===== config.mk =====
export PLATFORM = ihp-sg13g2
export DESIGN_NAME = shift_arbiter_flat
export DESIGN_NICKNAME = d
export VERILOG_FILES = /design/src/rtl/shift_arbiter_if.sv /design/src/rtl/shift_arbiter.sv /design/src/flat_wrapper.sv
export SDC_FILE = /design/constraint.sdc
export NUM_CORES = 1
export LEC_CHECK = 0
export ABC_AREA = 1
export BUFFER_PORTS_ARGS = -buffer_cell sg13g2_buf_2
export CORE_MARGIN = 25
export CORE_UTILIZATION = 45
export CTS_BUF_LIST = sg13g2_buf_8
export DETAILED_ROUTE_END_ITERATION = 10
export PLACE_DENSITY = 0.71
export RECOVER_POWER = 25
export REMOVE_ABC_BUFFERS = 1
export SETUP_SLACK_MARGIN = 0.5
export SKIP_CTS_REPAIR_TIMING = 1
export SYNTH_ARGS = -nofsm -noshare
export SYNTH_HDL_FRONTEND = slang
export SYNTH_SLANG_ARGS = --single-unit

===== constraint.sdc =====
create_clock -name clk -period 1.4 [get_ports clk]
set_clock_uncertainty 0.05 [all_clocks]
set_input_delay 0.28 -clock clk [delete_from_list [all_inputs] [get_ports clk]]
set_output_delay 0.28 -clock clk [all_outputs]
set_load 0.02 [all_outputs]

===== src/rtl/shift_arbiter_if.sv =====
// Handshake bundle between two byte requesters, the shift arbiter and the word consumer.
// The slave modport is the arbiter's view; the master modport drives requests and consumes words.
interface shift_arbiter_if;
    logic        a_valid;
    logic [7:0]  a_data;
    logic        a_ready;
    logic        b_valid;
    logic [7:0]  b_data;
    logic        b_ready;
    logic        word_valid;
    logic [31:0] word_data;
    logic        word_src;
    logic        word_ready;
    logic        abort;
    logic        busy;

    modport slave (
        input  a_valid, a_data, b_valid, b_data, word_ready,
        output a_ready, b_ready, word_valid, word_data, word_src, abort, busy
    );

    modport master (
        output a_valid, a_data, b_valid, b_data, word_ready,
        input  a_ready, b_ready, word_valid, word_data, word_src, abort, busy
    );
endinterface


===== src/rtl/shift_arbiter.sv =====
// Round-robin arbiter that packs four bytes from one of two requesters into a 32-bit word.
// Define SHIFT_ARB_WATCHDOG_EN to abort a grant after TIMEOUT stalled COLLECT cycles.
module shift_arbiter #(
    parameter int TIMEOUT = 16
) (
    input  logic           clk,
    input  logic           reset,
    shift_arbiter_if.slave bus
);

    typedef enum logic [1:0] {IDLE, COLLECT, HOLD} state_t;

    state_t      state;
    state_t      state_next;
    logic [31:0] word_data;
    logic [31:0] word_data_next;
    logic [2:0]  count;
    logic [2:0]  count_next;
    logic        word_src;
    logic        word_src_next;
    logic        last_winner;
    logic        last_winner_next;
    logic        grant;
    logic        granted_valid;
    logic [7:0]  granted_data;
    logic        accept;
    logic        timeout_hit;

    generate
        if (TIMEOUT < 1 || TIMEOUT > 255) begin : g_bad_timeout
            $error("shift_arbiter: TIMEOUT must be within 1..255");
        end
    endgenerate

    // On a tie the requester that did not win the previous word is granted.
    assign grant         = (bus.a_valid && bus.b_valid) ? ~last_winner : bus.b_valid;
    assign granted_valid = word_src ? bus.b_valid : bus.a_valid;
    assign granted_data  = word_src ? bus.b_data  : bus.a_data;
    assign accept        = (state == COLLECT) && granted_valid;

`ifdef SHIFT_ARB_WATCHDOG_EN
    localparam logic [7:0] WD_LAST = 8'(TIMEOUT - 1);

    logic [7:0] wd_count;
    logic [7:0] wd_count_next;

    assign timeout_hit = (state == COLLECT) && !granted_valid && (wd_count == WD_LAST);

    always_ff @(posedge clk) begin
        if (reset) begin
            wd_count <= 8'd0;
        end else begin
            wd_count <= wd_count_next;
        end
    end

    // Counts only stalled COLLECT cycles; any other cycle leaves it at zero.
    always_comb begin
        wd_count_next = 8'd0;
        if (state == COLLECT && !granted_valid && !timeout_hit) begin
            wd_count_next = wd_count + 8'd1;
        end
    end
`else
    assign timeout_hit = 1'b0;
`endif

    always_ff @(posedge clk) begin
        if (reset) begin
            state       <= IDLE;
            word_data   <= 32'd0;
            count       <= 3'd0;
            word_src    <= 1'b0;
            last_winner <= 1'b1;
        end else begin
            state       <= state_next;
            word_data   <= word_data_next;
            count       <= count_next;
            word_src    <= word_src_next;
            last_winner <= last_winner_next;
        end
    end

    always_comb begin
        state_next       = state;
        word_data_next   = word_data;
        count_next       = count;
        word_src_next    = word_src;
        last_winner_next = last_winner;
        case (state)
            IDLE: begin
                if (bus.a_valid || bus.b_valid) begin
                    state_next     = COLLECT;
                    word_src_next  = grant;
                    word_data_next = 32'd0;
                    count_next     = 3'd0;
                end
            end
            COLLECT: begin
                if (accept) begin
                    word_data_next = {word_data[23:0], granted_data};
                    count_next     = count + 3'd1;
                    if (count == 3'd3) begin
                        state_next = HOLD;
                    end
                end else if (timeout_hit) begin
                    state_next       = IDLE;
                    word_data_next   = 32'd0;
                    count_next       = 3'd0;
                    last_winner_next = word_src;
                end
            end
            HOLD: begin
                if (bus.word_ready) begin
                    state_next       = IDLE;
                    last_winner_next = word_src;
                end
            end
            default: begin
                state_next = IDLE;
            end
        endcase
    end

    // Handshake outputs are forced low while reset is held, whatever the state.
    assign bus.a_ready    = !reset && (state == COLLECT) && !word_src;
    assign bus.b_ready    = !reset && (state == COLLECT) && word_src;
    assign bus.word_valid = !reset && (state == HOLD);
    assign bus.busy       = !reset && (state != IDLE);
    assign bus.abort      = !reset && timeout_hit;
    assign bus.word_data  = word_data;
    assign bus.word_src   = word_src;

endmodule


===== src/flat_wrapper.sv =====
// flat-port wrapper written by rule: the top's interface ports become plain ports
module shift_arbiter_flat 
#(
    parameter int TIMEOUT = 16
)
  (clk, reset, bus_a_valid, bus_a_data, bus_b_valid, bus_b_data, bus_word_ready, bus_a_ready, bus_b_ready, bus_word_valid, bus_word_data, bus_word_src, bus_abort, bus_busy);
  shift_arbiter_if bus_i ();
  input  logic clk;
  input  logic reset;
  input wire logic [$bits(bus_i.a_valid)-1:0] bus_a_valid;
  input wire logic [$bits(bus_i.a_data)-1:0] bus_a_data;
  input wire logic [$bits(bus_i.b_valid)-1:0] bus_b_valid;
  input wire logic [$bits(bus_i.b_data)-1:0] bus_b_data;
  input wire logic [$bits(bus_i.word_ready)-1:0] bus_word_ready;
  output wire logic [$bits(bus_i.a_ready)-1:0] bus_a_ready;
  output wire logic [$bits(bus_i.b_ready)-1:0] bus_b_ready;
  output wire logic [$bits(bus_i.word_valid)-1:0] bus_word_valid;
  output wire logic [$bits(bus_i.word_data)-1:0] bus_word_data;
  output wire logic [$bits(bus_i.word_src)-1:0] bus_word_src;
  output wire logic [$bits(bus_i.abort)-1:0] bus_abort;
  output wire logic [$bits(bus_i.busy)-1:0] bus_busy;
  assign bus_i.a_valid = bus_a_valid;
  assign bus_i.a_data = bus_a_data;
  assign bus_i.b_valid = bus_b_valid;
  assign bus_i.b_data = bus_b_data;
  assign bus_i.word_ready = bus_word_ready;
  assign bus_a_ready = bus_i.a_ready;
  assign bus_b_ready = bus_i.b_ready;
  assign bus_word_valid = bus_i.word_valid;
  assign bus_word_data = bus_i.word_data;
  assign bus_word_src = bus_i.word_src;
  assign bus_abort = bus_i.abort;
  assign bus_busy = bus_i.busy;
  shift_arbiter #(.TIMEOUT(TIMEOUT)) u_core (.clk(clk), .reset(reset), .bus(bus_i));
endmodule

# Word level (Yosys, flattened, before mapping)

Index checks and enable logic that the tools add are counted.

Add/sub/neg operators: 1
Eq/ne operators: 7
Muxes and demuxes: 14
Bitwise operators: 1
Reduce and logical (&&, ||, !) cells: 17

Operators with widths:

| operator                                                                 | number |
|---|---|
| 32-bit two-way mux                                                       | 2 |
| 32-bit case mux with 2 select lines                                      | 1 |
| 2-bit two-way mux                                                        | 4 |
| 8-bit two-way mux                                                        | 1 |
| 1-bit logical AND                                                        | 7 |
| 3-bit two-way mux                                                        | 2 |
| 2-bit by 1-bit inequality test with 1-bit output (second input constant) | 3 |
| 2-bit case mux with 3 select lines                                       | 1 |
| 3-bit case mux with 2 select lines                                       | 1 |
| 2-bit AND reduction                                                      | 2 |
| 4-bit AND reduction                                                      | 1 |
| 2-bit nonzero test                                                       | 2 |
| 3-bit by 1-bit adder with 3-bit output (second input constant)           | 1 |
| 3-bit by 2-bit == test with 1-bit output (second input constant)         | 1 |
| 3-bit AND reduction                                                      | 1 |
| 2-bit by 1-bit == test with 1-bit output (second input constant)         | 1 |
| 2-bit == test (second input constant)                                    | 1 |
| 1-bit zero test                                                          | 2 |
| 2-bit zero test                                                          | 1 |
| 1-bit two-way mux                                                        | 2 |
| 2-bit inequality test (second input constant)                            | 1 |
| 1-bit logical OR                                                         | 1 |
| 1-bit inverter                                                           | 1 |

Bits in registers: 39
Input port bits: 21
Output and inout bits: 38
Word-level logic and storage cells: 45

# Longest topological paths before layout

Gate-level depths: netlist of the first run.

Word-level depth: 4
Gate-level depth with buffers: 8
Depth with buffers taken out: 8

# Worst setup path after synthesis of the first run

Ideal clock, no wire load.

Path type: register to output
Start point: reg u_core.state[0]
End point: out bus_a_ready
Arrival: 0.902 ns
Data required time: 1.070 ns
Path slack: 0.168 ns
Stages on the path, launching flop included: 8
Path buffers: 1
Cells stage by stage: dfrbpq_1 inv_2 nor2_2 inv_4 nor2_2 buf_2 inv_1 nor2_1

Cells in the longest elaborated chain, start to end: 3

RTL lines:

| what                                     | RTL line             | RTL |
|---|---|---|
| start, declared                          | shift_arbiter.sv:13  | `state_t state;` |
| start signal, assigned                   | shift_arbiter.sv:76  | `state <= state_next;` |
| 2-bit by 1-bit == test with 1-bit output | shift_arbiter.sv:126 | `assign bus.a_ready = !reset && (state == COLLECT) && !word_src;` |
| 1-bit logical AND (2 in series)          | shift_arbiter.sv:126 |  |
| end, declared                            | flat_wrapper.sv:15   | `output wire logic [$bits(bus_i.a_ready)-1:0] bus_a_ready;` |

Every way passes these cells.

# Worst setup path in the final report of the first run

Ends and elaborated chain as after synthesis.

==> metrics.cfg, run 1 <==
[clock_tree]
htree_levels=3
cts_sinks=39
insertion_delay_ps=170
clockBufferDepth=2
clk_pin_slew_worst_paths_ps=30
numCtsBuffers=9
tritoncts=built
cts_root_buffer=buf_8

[floorplan]
fp.dieArea_um2=19060
taps=0
std_cell_rows=22
fp.coreArea_um2=7265
dieWidth_um=138.1
start_util_pct=48.05
ios=59
die_h_um=138.1

[critical_path]
crit_path_top_delay_cell=dfrbpq_1
crit_path_end_kind=output pin
arrival_ps=900
worst-setup-path-type=flop to output pin
crit_path_frequent_cell=nor2_2
worstRegToRegCells=8
crit_path_start_kind=flop
max_stage_delay_ps=220
worst_ep_required_time_ps=1070
cp_max_fo=4
worstPathCellList=inv_4, nor2_2, inv_4, nor2_2, inv_2, nor2_2, buf_8

[yosys]
post-synth-top-area-fraction_pct=54.75
seq_area_frac_synth_pct=54.75
syn_area_um2=3491
synthSimpleGateAreaFrac_pct=22.88
synth_area_leader_cell=dfrbpq_1
syn_inst=229
yosys_warnings=1
synth-xor-area-share_pct=0
ys_types=21
synth_comb_area_leader=simple AND/OR/NAND/NOR gates
syn_area_per_cell_um2=15.24
synth_compound_area_share_pct=12.55
ys_seq_elements=39
muxShareOfSynthArea_pct=0
ys_top_cells_by_area=dfrbpq_1 55%, nand2_1 9.4%, a22oi_1 8.4%

[routing]
wl_metal2_mm=4.089
drc=0
metal4_length_um=203
routed_wl_mm=7.703
ant_nets=0
drt_iter0_markers=133
vias_per_cell=5.103
vias=1837
first_pass_iters=7
wl_metal3_mm=3.390
wire_per_inst_um=21.40

[power]
cellLeakagePower_nw=172.6
p_per_area_nw_per_um2=926.9
vdd_drop_max_v=0.008698

[place]
gp_congestion=0.5227
dp.cells=330
port_buffers=57
place_area_um2=4273
dp_hpwl_mm=5.675

[timing]
setup_violations=0
max_slew_margin_pct=92.35
grt_setup_unrepaired=yes
final-hold-violation-count=0
report.final.slew_viol_count=0
drv_fanout=0
whs_ps=222.4
min_period_over_period_pct=87.59
fmax_mhz=815.5
tightest_slew_ps=191.8
setup_tns_ps=0
fin_crit_ps=1226

[layout]
final_common_cell=nand2_1
drive_above_1_share_pct=25.28
areaGrowthSynthToFinish_pct=42.62
final_cell_mix=45 x nand2_1, 42 x buf_2, 39 x tiehi
fin_area_um2=4979
fin_cells=360
diodes=0
nNetsFinal=382

[job]
maxCapViolations=0

[min_path]
timing.hold.worst_path_depth=2
hold_class=primary input to flop

[global_route]
grt_pass1_wl_mm=10.89
grt_pass1_vias=1735
grt_max_degree=9
overflow=0
antenna_found_initial=0
grt_usage_pct=5.057

[outcome]
outcome=completed

==> area by class of cell <==
cell class / count / area [µm²]
tie cells: 40 / 290.3
repair buffers: 95 / 1065
inverters: 32 / 192.3
flip-flops and latches: 39 / 1914
multi-input cells: 144 / 1299
fillers: 384 / 2286
clock inverters: 1 / 5.443
clock buffers: 9 / 212.3
==> critical path: cells and delay by family, from the launching register on <==
kind	cells	cell delay [ps]
buf+inv	4	230
simple gates	3	270
flops	1	220
==> per-layer routing <==
layer,up-vias,part of all wire (%),GRT usage [%]
Metal1,998,-,-
Metal2,789,53,12.01
Metal3,48,44,8.575
Metal4,2,2.6,0
Metal5,-,0.25,0
==> cell families (layout without fill, tap and decap cells) <==
group           after synthesis  after routing
simple gates                101            101
compound gates               43             43
buf+inv                      44            137
other cells                   2             40
flops                        39             39
==> flip-flops by register name (all words and copies together) (netlist names) <==
register / flops
u_core.bus.word_data: 32
u_core.last_winner: 1
u_core.state: 2
u_core.count: 3
u_core.bus.word_src: 1
==> synth_stat cells <==
library cell / instances
buf_2: 3
nor2_2: 2
buf_8: 2
inv_2: 1
inv_4: 1
nor2_1: 24
nand2_1: 45
inv_1: 30
nor2b_1: 4
a21oi_1: 14
buf_1: 4
buf_4: 3
nand3_1: 9
nand2b_1: 9
nand2_2: 2
dfrbpq_1: 39
nor3_1: 6
o21ai_1: 2
tielo: 1
tiehi: 1
a22oi_1: 27
==> power breakdown <==
| group | total (W) | switching [W] | internal [W] |
|---|---|---|---|
| combinational | 0.00166 | 0.000927 | 0.000737 |
| sequential | 0.00220 | 0.000172 | 0.00203 |
| clock | 0.000752 | 0.000279 | 0.000473 |
| total | 0.00462 | 0.00138 | 0.00324 |
==> worst paths after layout <==
kind / endpoint / slack, ps / startpoint
worst max-delay path: bus_a_ready / 170 / u_core.state[0]
worst min register to register: u_core.bus.word_data[28] / 240 / u_core.bus.word_data[28]
worst min-delay path: u_core.bus.word_data[0] / 220 / reset
worst max register to register: u_core.bus.word_data[27] / 180 / u_core.state[0]
==> through the flow <==
step | total power (W) | worst slack [ps] | util, %
5_1_grt | 0.004873 | 98.82 | 68.53
3_5_place_dp | 0.003470 | 133.4 | 58.82
4_1_cts | 0.004240 | 66.96 | 61.81
3_3_place_gp | 0.003442 | 168.9 | 58.82
2_1_floorplan | 0.002911 | -146.3 | -
6_report | 0.004615 | 173.8 | 68.53
(Power assumes the default switching activity.)
==> run 2: changes to the inputs <==
CORE_MARGIN = 20   (was 25)
==> metrics.cfg, run 2 (synthesis results as in run 1) <==
[layout]
max_flop_register=u_core.bus.word_data
diodes=0
areaGrowthSynthToFinish_pct=44.91
drive_above_1_share_pct=26.50
largest_reg_flops=32
fin_area_um2=5059
biggestRegsByFlops=u_core.bus.word_data (32), u_core.count (3), u_core.state (2)
multiInputGateArea_um2=1315
final_cell_mix=45 x nand2_1, 42 x buf_2, 40 x buf_1
nNetsFinal=388
fin_cells=366
seq_area_um2=1914
final_common_cell=nand2_1
num-fill-cells=368

[routing]
routed_wl_mm=7.245
wl_metal2_mm=3.888
drc=0
drt_iter0_markers=77
vias_per_cell=4.937
wl_metal3_mm=3.287
metal4_length_um=69
wire_per_inst_um=19.80
ant_nets=0
vias=1807
first_pass_iters=4

[place]
dp.cells=331
port_buffers=57
place_area_um2=4280
gp_congestion=0.5369
dp_hpwl_mm=5.443

[critical_path]
arrival_ps=1230
crit_path_end_kind=flop
cp_max_fo=6
worst-setup-path-type=flop to flop
crit_path_start_kind=flop
rrSetupSlack_ps=160
worst_ep_required_time_ps=1390

[power]
p_int_w=0.003341
finalPower_w=0.004745
pwr-share-seq_pct=46.2
vdd_drop_max_v=0.009309
p_sw_w=0.001404
pwr-share-clk_pct=16.0
swShare_pct=29.58
cellLeakagePower_nw=173.2
p_per_area_nw_per_um2=938.0
p_comb_share_pct=37.8

[timing]
setup_violations=0
final-hold-violation-count=0
report.final.slew_viol_count=0
min_period_over_period_pct=88.60
fin_crit_ps=1240
max_slew_margin_pct=92.50
tightest_slew_ps=188.0
fmax_mhz=806.2
grt_setup_unrepaired=yes
drv_fanout=0

[clock_tree]
tritoncts=built
htree_levels=3
cts_root_buffer=buf_8
clockBufferDepth=2
insertion_delay_ps=170
cts_sinks=39
clk_pin_slew_worst_paths_ps=30
numCtsBuffers=9

[job]
maxCapViolations=0

[floorplan]
start_util_pct=47.79
dieWidth_um=128.1
taps=0
fp.dieArea_um2=16400
fp.coreArea_um2=7305
die_h_um=128.1
ios=59
std_cell_rows=22

[global_route]
grt_pass1_vias=1759
grt_usage_pct=5.957
grt_max_degree=9
antenna_found_initial=0
overflow=0
grt_pass1_wl_mm=10.58

[outcome]
outcome=completed

[min_path]
hold_class=primary input to flop

run 2: stage by stage:
| step | setup slack [ps] | hold WS (ps) | setup TNS [ps] | utilization, % |
|---|---|---|---|---|
| floorplan | -146.3 | 227.3 | -3819 | - |
| global placement | 157.8 | 235.8 | 0 | 58.59 |
| detailed placement | 114.2 | 239.5 | 0 | 58.59 |
| CTS | -11.86 | 216.0 | -17.01 | 61.57 |
| global route | 81.04 | 205.7 | 0 | 69.25 |
| finish | 159.6 | 222.1 | 0 | 69.25 |
run 2: worst paths after layout:
path,from,end,cells after the start
setup reg to reg,u_core.state[0],u_core.bus.word_data[10],9
hold / removal,reset,u_core.bus.word_src,2
setup / recovery,u_core.state[0],u_core.bus.word_data[10],9
hold reg to reg,u_core.bus.word_data[29],u_core.bus.word_data[29],2
run 2: final cells by class:
| type | instances | area share [%] |
|---|---|---|
| inverter | 32 | 3.945 |
| multi-input combinational | 144 | 26.00 |
| timing repair buffer | 101 | 22.17 |
| clock buffer | 9 | 4.197 |
| clock inverter | 1 | 0.1076 |
| tie | 40 | 5.739 |
| sequential | 39 | 37.84 |
run 2: per-layer routing:
metal,global-route usage [%],part of all wire (%),up-vias
Metal5,0,0,-
Metal4,0,0.95,0
Metal3,10.23,45,13
Metal2,14.03,54,785
Metal1,-,-,1009
run 2: critical path, stage by stage, from the launching register on:
cell	delay [ps]
dfrbpq_1	220
inv_4	40
nor2_2	90
buf_2	110
nand3_1	110
nand2_2	110
nand2_2	90
buf_4	100
buf_4	90
a22oi_1	90
run 2: power groups by stage:
stage          Sequential, W  Combinational, W  Clock (W)
2_1_floorplan        0.00234          0.000568          0
3_3_place_gp         0.00219           0.00125          0
3_5_place_dp         0.00220           0.00127          0
4_1_cts              0.00219           0.00128   0.000775
5_1_grt              0.00222           0.00195   0.000816
6_report             0.00219           0.00179   0.000757
